==> src/rtl/mic_delay_sum.sv <==
// Delay-and-sum beamformer: CHANNELS PCM streams go into a circular sample RAM.
// Each channel is read back at its own delay and the samples are summed at full precision.
module mic_delay_sum #(
    parameter int CHANNELS = 4,
    parameter int WIDTH    = 16,
    parameter int DEPTH    = 64,
    localparam int AW      = $clog2(DEPTH),
    localparam int CW      = $clog2(CHANNELS)
) (
    input  logic                          CLK,
    input  logic                          rst,
    input  logic                          in_valid,
    input  logic [CHANNELS*WIDTH-1:0]     in_data,
    input  logic                          delay_we,
    input  logic [CW-1:0]                 delay_ch,
    input  logic [AW-1:0]                 delay_val,
    output logic                          out_valid,
    output logic signed [WIDTH+CW-1:0]    out_sum,
    output logic                          busy,
    output logic                          overrun
);
    localparam int SW = WIDTH + CW;
    localparam int RW = CW + AW;

    typedef enum logic [2:0] {CLEAR, IDLE, WRITE, READ, DONE} state_t;

    state_t                    state_reg;
    logic [RW-1:0]             clr_cnt_reg;
    logic [AW-1:0]             wp_reg;
    logic [CW:0]               cnt_reg;
    logic [AW-1:0]             delay_reg [CHANNELS];
    logic [AW-1:0]             snap_reg  [CHANNELS];
    logic signed [WIDTH-1:0]   data_reg  [CHANNELS];
    logic signed [SW-1:0]      acc_reg;

    logic signed [WIDTH-1:0]   in_lane [CHANNELS];
    logic signed [WIDTH-1:0]   mem [CHANNELS*DEPTH];
    logic signed [WIDTH-1:0]   rd_data_reg;
    logic signed [SW-1:0]      rd_ext;
    logic                      ram_we;
    logic [RW-1:0]             ram_waddr;
    logic [RW-1:0]             ram_raddr;
    logic signed [WIDTH-1:0]   ram_wdata;
    logic [CW-1:0]             ch_idx;

    generate
        for (genvar gi = 0; gi < CHANNELS; gi++) begin : g_lane
            assign in_lane[gi] = in_data[gi*WIDTH +: WIDTH];
        end
    endgenerate

    assign ch_idx = cnt_reg[CW-1:0];
    assign rd_ext = {{CW{rd_data_reg[WIDTH-1]}}, rd_data_reg};
    assign busy   = (state_reg != IDLE);

    // Single write port serves both the zero-fill sweep and frame writes
    always_comb begin
        ram_we    = 1'b0;
        ram_waddr = clr_cnt_reg;
        ram_wdata = '0;
        ram_raddr = {ch_idx, AW'(wp_reg - snap_reg[ch_idx])};
        case (state_reg)
            CLEAR: ram_we = 1'b1;
            WRITE: begin
                ram_we    = 1'b1;
                ram_waddr = {ch_idx, wp_reg};
                ram_wdata = data_reg[ch_idx];
            end
            default: ;
        endcase
    end

    always_ff @(posedge CLK) begin
        if (ram_we)
            mem[ram_waddr] <= ram_wdata;
        rd_data_reg <= mem[ram_raddr];
    end

    always_ff @(posedge CLK) begin
        if (rst) begin
            state_reg   <= CLEAR;
            clr_cnt_reg <= '0;
            wp_reg      <= '0;
            cnt_reg     <= '0;
            acc_reg     <= '0;
            out_sum     <= '0;
            out_valid   <= 1'b0;
            overrun     <= 1'b0;
            delay_reg   <= '{default: '0};
            snap_reg    <= '{default: '0};
            data_reg    <= '{default: '0};
        end else begin
            out_valid <= 1'b0;
            overrun   <= in_valid && (state_reg != IDLE);
            if (delay_we)
                delay_reg[delay_ch] <= delay_val;

            case (state_reg)
                CLEAR: begin
                    clr_cnt_reg <= clr_cnt_reg + 1'b1;
                    if (clr_cnt_reg == '1)
                        state_reg <= IDLE;
                end
                IDLE: begin
                    if (in_valid) begin
                        data_reg  <= in_lane;
                        snap_reg  <= delay_reg;
                        cnt_reg   <= '0;
                        state_reg <= WRITE;
                    end
                end
                WRITE: begin
                    if (cnt_reg == (CW+1)'(CHANNELS - 1)) begin
                        cnt_reg   <= '0;
                        state_reg <= READ;
                    end else begin
                        cnt_reg <= cnt_reg + 1'b1;
                    end
                end
                READ: begin
                    // Read data lags the issue by one cycle; the last word lands in the drain cycle
                    if (cnt_reg == (CW+1)'(CHANNELS)) begin
                        out_sum   <= acc_reg + rd_ext;
                        out_valid <= 1'b1;
                        cnt_reg   <= '0;
                        state_reg <= DONE;
                    end else begin
                        if (cnt_reg == '0)
                            acc_reg <= '0;
                        else
                            acc_reg <= acc_reg + rd_ext;
                        cnt_reg <= cnt_reg + 1'b1;
                    end
                end
                DONE: begin
                    wp_reg    <= wp_reg + 1'b1;
                    state_reg <= IDLE;
                end
                default: state_reg <= CLEAR;
            endcase
        end
    end
endmodule
==> config.mk <==
export PLATFORM = ihp-sg13g2
export DESIGN_NAME = mic_delay_sum
export DESIGN_NICKNAME = d
export VERILOG_FILES = /design/src/rtl/mic_delay_sum.sv
export SDC_FILE = /design/constraint.sdc
export NUM_CORES = 2
export LEC_CHECK = 0
export BUFFER_PORTS_ARGS = -buffer_cell sg13g2_buf_4
export CAP_MARGIN = 20
export CORE_AREA = 18 18 865 868
export CTS_BUF_LIST = sg13g2_buf_16
export CTS_CLUSTER_DIAMETER = 80
export DETAILED_ROUTE_END_ITERATION = 10
export DIE_AREA = 0 0 883 886
export PLACE_DENSITY = 0.7
export SYNTH_ARGS = -nofsm -noshare
export SYNTH_HDL_FRONTEND = slang
export SYNTH_SLANG_ARGS = --single-unit
==> constraint.sdc <==
create_clock -name CLK -period 4 [get_ports CLK]
set_clock_uncertainty 0.2 [all_clocks]
set_input_delay 0.6 -clock CLK [delete_from_list [all_inputs] [get_ports CLK]]
set_output_delay 0.6 -clock CLK [all_outputs]
set_load 0.005 [all_outputs]
# ---- Word-level counts from Yosys, hierarchy flattened
# Memories as Yosys holds them, arrays and structs flattened. A register that Yosys moved wholly into a read port is not among the register bits.
# Cells that the tools add are included.
dict set report op_classes {
  eq_ne 12
  bitwise 4
  n_reduce_logical 12
  order_cmp 3
  mux 25
  addsub 5
}
# op count
set ops {}
lappend ops {{16-bit 2-to-1 mux} 3}
lappend ops {{16-bit binary-select mux with 2-bit select} 1}
lappend ops {{24-bit bitwise mux} 1}
lappend ops {{3-bit 2-to-1 mux} 7}
lappend ops {{18-bit by 16-bit adder with 18-bit output} 1}
lappend ops {{18-bit 2-to-1 mux} 1}
lappend ops {{6-bit 2-to-1 mux} 3}
lappend ops {{3-bit one-hot mux with 5 select lines} 1}
lappend ops {{6-bit binary-select mux with 2-bit select} 1}
lappend ops {{6-bit demux with 2-bit select} 1}
lappend ops {{3-bit by 2-bit equality test with 1-bit output, second input constant} 3}
lappend ops {{3-bit one-hot mux with 3 select lines} 1}
lappend ops {{8-bit by 1-bit adder with 8-bit output, second input constant} 1}
lappend ops {{8-bit equality test, second input constant} 1}
lappend ops {{8-bit 2-to-1 mux} 1}
lappend ops {{2-bit != test, second input constant} 4}
lappend ops {{2-bit AND reduction} 4}
lappend ops {{6-bit by 1-bit adder with 6-bit output, second input constant} 1}
lappend ops {{3-bit equality test, second input constant} 2}
lappend ops {{3-bit >= comparator, second input constant} 2}
lappend ops {{3-bit logical NOT} 2}
lappend ops {{2-bit NOT with 3-bit output} 2}
lappend ops {{6-bit subtractor} 1}
lappend ops {{1-bit 2-to-1 mux} 4}
lappend ops {{9 further kinds} 12}
dict set report word_totals {
  register_bits 170
  word_cells 82
  output_inout_bits 21
  ramBits 4096
  mem_count 1
}
# name words word_bits rd rd_clocked_by_memory_dff write_ports line
set memory_table {}
lappend memory_table {mem 256 16 1 1 1 37} ;# logic signed [WIDTH-1:0] mem [CHANNELS*DEPTH];

# ---- Depth between registers and ports, before layout
dict set report depth {
  ltp_word 6
  depth_mapped 19
}

# ---- Worst setup path before layout
# OpenSTA, ideal clock, no wires.
dict set report synth_timing {
  kind {register to register}
  start {register cnt_reg[0]}
  end {register rd_data_reg[14] (read register of mem)}
  n_path_buf 6
  setup_slack_ns 1.635
  path_stages_with_launch 14
  required_ns 3.673
  arrival_time_ns 2.037
  path_cell_list {dfrbpq_1 -> buf_8 -> mux4_1 -> xnor2_1 -> buf_2 -> buf_8 -> buf_4 -> buf_4 -> buf_1 -> mux4_1 -> mux4_1 -> mux2_1 -> a22oi_1 -> nand3_1}
}
dict set report synth_via {
  elab_chain_len 5
}
# element line
set synth_rtl {}
lappend synth_rtl {{start, declared} 30} ;# logic [CW:0] cnt_reg;
lappend synth_rtl {{start signal, assigned} 117} ;# cnt_reg <= cnt_reg + 1'b1;
lappend synth_rtl {{start signal, assigned} 132} ;# cnt_reg <= cnt_reg + 1'b1;
lappend synth_rtl {{2-bit NOT with 3-bit output (not written as such)} 61} ;# ram_raddr = {ch_idx, AW'(wp_reg - snap_reg[ch_idx])};
lappend synth_rtl {{6-bit binary-select mux with 2-bit select} 61}
lappend synth_rtl {{6-bit 2-to-1 mux (not written as such) (2 in a row)} 61}
lappend synth_rtl {{6-bit subtractor} 61}
lappend synth_rtl {{end, declared} 38} ;# logic signed [WIDTH-1:0] rd_data_reg;
# Several ways; a longest one is shown, not always the timed one. The select of a mux whose other input is x is not followed.
# A chain may end at the register's enable or synchronous reset.

# ---- Final worst setup path
dict set report layout_timing {
  start {register cnt_reg[1]}
  end {register rd_data_reg[1] (read register of mem)}
}
# The elaborated chain is that of the path after synthesis.

==> results.md <==
Clocking:
- After clock tree synthesis, the clock-pin slew on the worst setup and hold paths is ~0.02 ns.
- The largest buffer count on any clock path is 5.
- Buffers inserted during clock tree synthesis total ~740.
- CTS built an H-tree with a depth of 7.
- Counting every sink on the clock net gives ~4300.
- The root buffer cell is sg13g2_buf_16.
- TritonCTS built the clock tree.
- Clock latency on the worst-skew pair, taken at its later pin, is 0.59 ns.

Cells and area:
- After filler insertion, the fill cell instance count of the layout stands at 34700.
- Of the cells placed in the final design, the portion with a size suffix greater than 1 is 0.0527.
- The net count of the finished layout is about 23000.
- For this run, the number of standard cells in the final layout without fillers is about 23000.
- Registers take approximately 210000 um2.
- The register with the most flip-flops in the layout has 4096 of them.
- The area taken by multi-input logic gates is between 100000 and 150000 um2.
- The area overhead of the layout relative to synthesis is 20.0%.

Critical path:
- The critical path goes through buf_2 > mux2_1 > o21ai_1 > xnor2_1 > xnor2_1 > buf_1 > buf_1 > mux4_1 > nand2_1 > nand4_1 > o21ai_1 > or4_1 > buf_2 > nand3_1.
- At the worst endpoint, the required time is around 4.3 ns.
- The critical path is of the reg2reg type.
- The kind of end point of the critical path is a flip-flop.
- For this run, the slowest stage of the critical path takes 0.46 ns.
- The worst setup path is launched from a flip-flop.
- The maximum fanout along the worst path is 8.
- The cell at the slowest stage of the critical path is sg13g2_nand4_1.
- For the worst setup path, the data arrival time is 3.94 ns.

Run status:
- The flow ran to the end, but the final reports show violations.
- The checks that failed: fanout limit.

Routing:
- The number of violations reported at the end of detailed-routing iteration 0 is a little over 8000.
- In the routed layout, each cell is associated on average with a via count of slightly above 6.
- The first TritonRoute pass finished after 5 iterations.
- After detailed routing, the Metal4 layer carries around 25000 um of wire.
- The residual antenna-violating net count after detailed routing is 0.
- For this run, design rule violations remaining after detail routing come to 0.
- Summed over all nets, wire length on Metal3 after detailed routing comes to about 350000 um.
- The final layout contains routed wiring with a total length of 743000 um.
- The routed length on Metal2 is about 370000 um.
- The detailed router placed about 140k vias in this run.
- The routed wirelength normalized by instance count is ~32 um.

STA:
- At the pin with the least slew margin, the transition time is between 1 and 1.5 ns.
- Setup violations remaining at the end of the flow were counted as 0.
- The number of hold violations in the final report was 0.
- The achievable frequency is between 200 and 300 MHz.
- The number of slew-limit violations in the final report is 0.
- The worst pin sits at a relative slew slack of 0.473.
- Setup repair after global routing left no endpoint under its margin.
- The final worst-path cycle share is 0.919.
- Counting I/O delays and the setup requirement, the final critical path takes approximately 3.7 ns.
- The post-route setup TNS is 0 ns.
- The smallest hold slack is between 0.07 and 0.08 ns.
- The number of max-fanout violations in the final report is 13.

Place:
- After legalization and detailed placement, the total HPWL measured around 570000 um.
- In this run, placement finished with an instance count of ~22000.
- The congestion estimate from routability-driven global placement came to approximately 0.46.
- The count of port buffers added during placement is 96.

Yosys:
- The number of instances in the synthesized netlist is around 17000.
- The number of unique standard cell types used by synthesis is 31.
- A synthesized cell averages about 21 um2.
- The part of the Yosys area used for sequential elements is 0.587.
- For this run, the number of Yosys warnings is 1.
- The post-synthesis instance area is ~360000 um2.
- The number of synthesized register bits is about 4300.

Power:
- The post-route total power is 100 mW.
- The cell internal power dissipation is about 86 mW.
- The clock group share of total power is 0.412.
- The power density of the placed cells is between 200 and 250 nW/um2.
- The switching fraction of total power is 0.142.
- The share of total power dissipated in sequential elements is 0.580.
- The worst-case IR drop observed on VDD is between 0.008 and 0.009 V.
- The switching power is between 10 and 15 mW.
- In this run the static leakage power is about 21000 nW.
- Of the total power, combinational logic draws 0.008.

GRT:
- Across every metal layer, demand over resource in global routing totals 0.118.
- The wire length of the first global-routing pass is ~1100000 um.
- Summed over all layers, the global routing overflow is 0.
- Entering global routing, the biggest net connects 17 pins.
- The initial antenna violation count is 18.
- The via count of the first global-routing pass is 141000.

Floorplanning:
- between 90 and 100 I/O pins were placed.
- In this run the horizontal extent of the chip is roughly 880 um.
- For this floorplan the total number of well-tap instances is 0.
- The core region is 717000 um2.
- The site row count is roughly 220.
- The initial standard-cell utilization of the core is 0.499.
- The height of the die is 886 um.
- The die covers 782000 um2.

Worst hold path:
- The class of the tightest hold or removal check is reg2reg.

Flow run:
- Across the run, the number of max-cap violations was 0.
==> power groups by stage <==
| stage | clock network, mW | registers, mW | logic (mW) |
|---|---|---|---|
| 3_5_place_dp | 0 | 58.5 | 0.629 |
| 5_1_grt | 42.9 | 58.0 | 0.881 |
| 6_report | 41.3 | 58.0 | 0.776 |
| 2_1_floorplan | 0 | 58.5 | 0.484 |
| 4_1_cts | 41.3 | 58.0 | 0.680 |
| 3_3_place_gp | 0 | 58.5 | 0.627 |
==> worst paths after layout <==
| kind | startpoint | end | slack [ns] | cells past startpoint |
|---|---|---|---|---|
| min reg2reg | mem[149][5] | mem[149][5] | 0.08 | 2 |
| max | cnt_reg[1] | rd_data_reg[1] | 0.32 | 14 |
| max reg2reg | cnt_reg[1] | rd_data_reg[1] | 0.32 | 14 |
| min | mem[149][5] | mem[149][5] | 0.08 | 2 |
==> placed cells by master (no fill, tap or decap), types with 36 or more instances in the layout <==
| cell | count |
|---|---|
| sg13g2_a22oi_1 | 44 |
| sg13g2_a21oi_1 | 142 |
| sg13g2_nand2_1 | 4423 |
| sg13g2_antennanp | 50 |
| sg13g2_mux4_1 | 1302 |
| sg13g2_buf_1 | 2258 |
| sg13g2_dfrbpq_1 | 4281 |
| sg13g2_mux2_1 | 125 |
| sg13g2_dlygate4sd3_1 | 85 |
| sg13g2_nand2b_1 | 47 |
| sg13g2_tiehi | 4282 |
| sg13g2_buf_2 | 223 |
| sg13g2_or2_1 | 268 |
| sg13g2_buf_4 | 167 |
| sg13g2_o21ai_1 | 4153 |
| sg13g2_nor2_1 | 97 |
| sg13g2_xnor2_1 | 36 |
| sg13g2_buf_16 | 763 |
| sg13g2_buf_8 | 49 |
| sg13g2_nand3_1 | 42 |
==> critical path: cells and delay by family, from the launching register on <==
kind                   cells  cell delay, ns
buffers and inverters      4            0.97
XOR/XNOR                   2            0.33
flip-flops                 1            0.32
AND/OR/NAND/NOR            4            0.77
AO/OA/AOI/OAI              2            0.46
multiplexers               2            0.51
==> final cells by class <==
cell class,count,area share
sequential,4282,0.489
multi-input combinational,10800,0.302
clock buffer,763,0.0807
tie,4282,0.0725
timing repair buffer,2782,0.0545
antenna,50,0.000635
inverter,16,0.000203
clock inverter,5,0.000102
==> per-stage QoR <==
step	instance area, um2	util	setup slack [ns]
after global placement	393000	0.548	0.131
after global routing	429000	0.598	0.00295
final	429000	0.598	0.323
after CTS	429000	0.598	0.145
after floorplan	389000	-	1.64
after detailed placement	393000	0.548	0.115
==> logic make-up (layout without fill, tap and decap cells) <==
logic type                Yosys count  count (layout)  synth area share
other                               1            4332         0.0000203
AOI/OAI and AO/OA                4360            4360             0.111
and+or+nand+nor                  4999            4999             0.104
DFF                              4282            4282             0.587
buffers and inverters            2081            3566            0.0503
xor gates and xnor gates           52              52           0.00211
muxes                            1427            1427             0.145
==> cells in the mapped netlist <==
cell type,instances,share of area
sg13g2_a21o_1,15,0.00053
sg13g2_a21oi_1,142,0.0036
sg13g2_a21oi_2,2,0.000081
sg13g2_a221oi_1,4,0.00016
sg13g2_a22oi_1,44,0.0013
sg13g2_and2_1,20,0.00051
sg13g2_and3_1,5,0.00018
sg13g2_and4_1,1,0.000041
sg13g2_buf_1,810,0.016
sg13g2_buf_2,1165,0.030
sg13g2_buf_4,76,0.0031
sg13g2_buf_8,14,0.00092
sg13g2_dfrbpq_1,4282,0.59
sg13g2_inv_1,16,0.00024
sg13g2_mux2_1,125,0.0063
sg13g2_mux4_1,1302,0.14
sg13g2_nand2_1,4423,0.090
sg13g2_nand2b_1,47,0.0012
sg13g2_nand3_1,42,0.0011
sg13g2_nand3b_1,4,0.00014
sg13g2_nand4_1,23,0.00070
sg13g2_nor2_1,97,0.0020
sg13g2_nor2b_1,15,0.00038
sg13g2_nor3_1,33,0.00084
sg13g2_o21ai_1,4153,0.11
sg13g2_or2_1,268,0.0068
sg13g2_or3_1,3,0.00011
sg13g2_or4_1,18,0.00073
sg13g2_tiehi,1,0.000020
sg13g2_xnor2_1,36,0.0015
sg13g2_xor2_1,16,0.00065
==> layer usage <==
| layer | GRT usage | part of all wire | vias up |
|---|---|---|---|
| Metal1 | - | - | 71800 |
| Metal2 | 0.270 | 0.50 | 65100 |
| Metal3 | 0.205 | 0.47 | 2988 |
| Metal4 | 0.00263 | 0.033 | 112 |
| Metal5 | 0.000439 | 0.0016 | - |
==> what timing repair did <==
action                                  4_1_cts  5_1_grt
setup buffers                                 0        1
hold buffers                                 85        0
gates resized for setup                       0        1
endpoints found under the setup margin        0        3
hold endpoints to repair                     94        0
No activity file was read; power rests on OpenSTA's default activity.
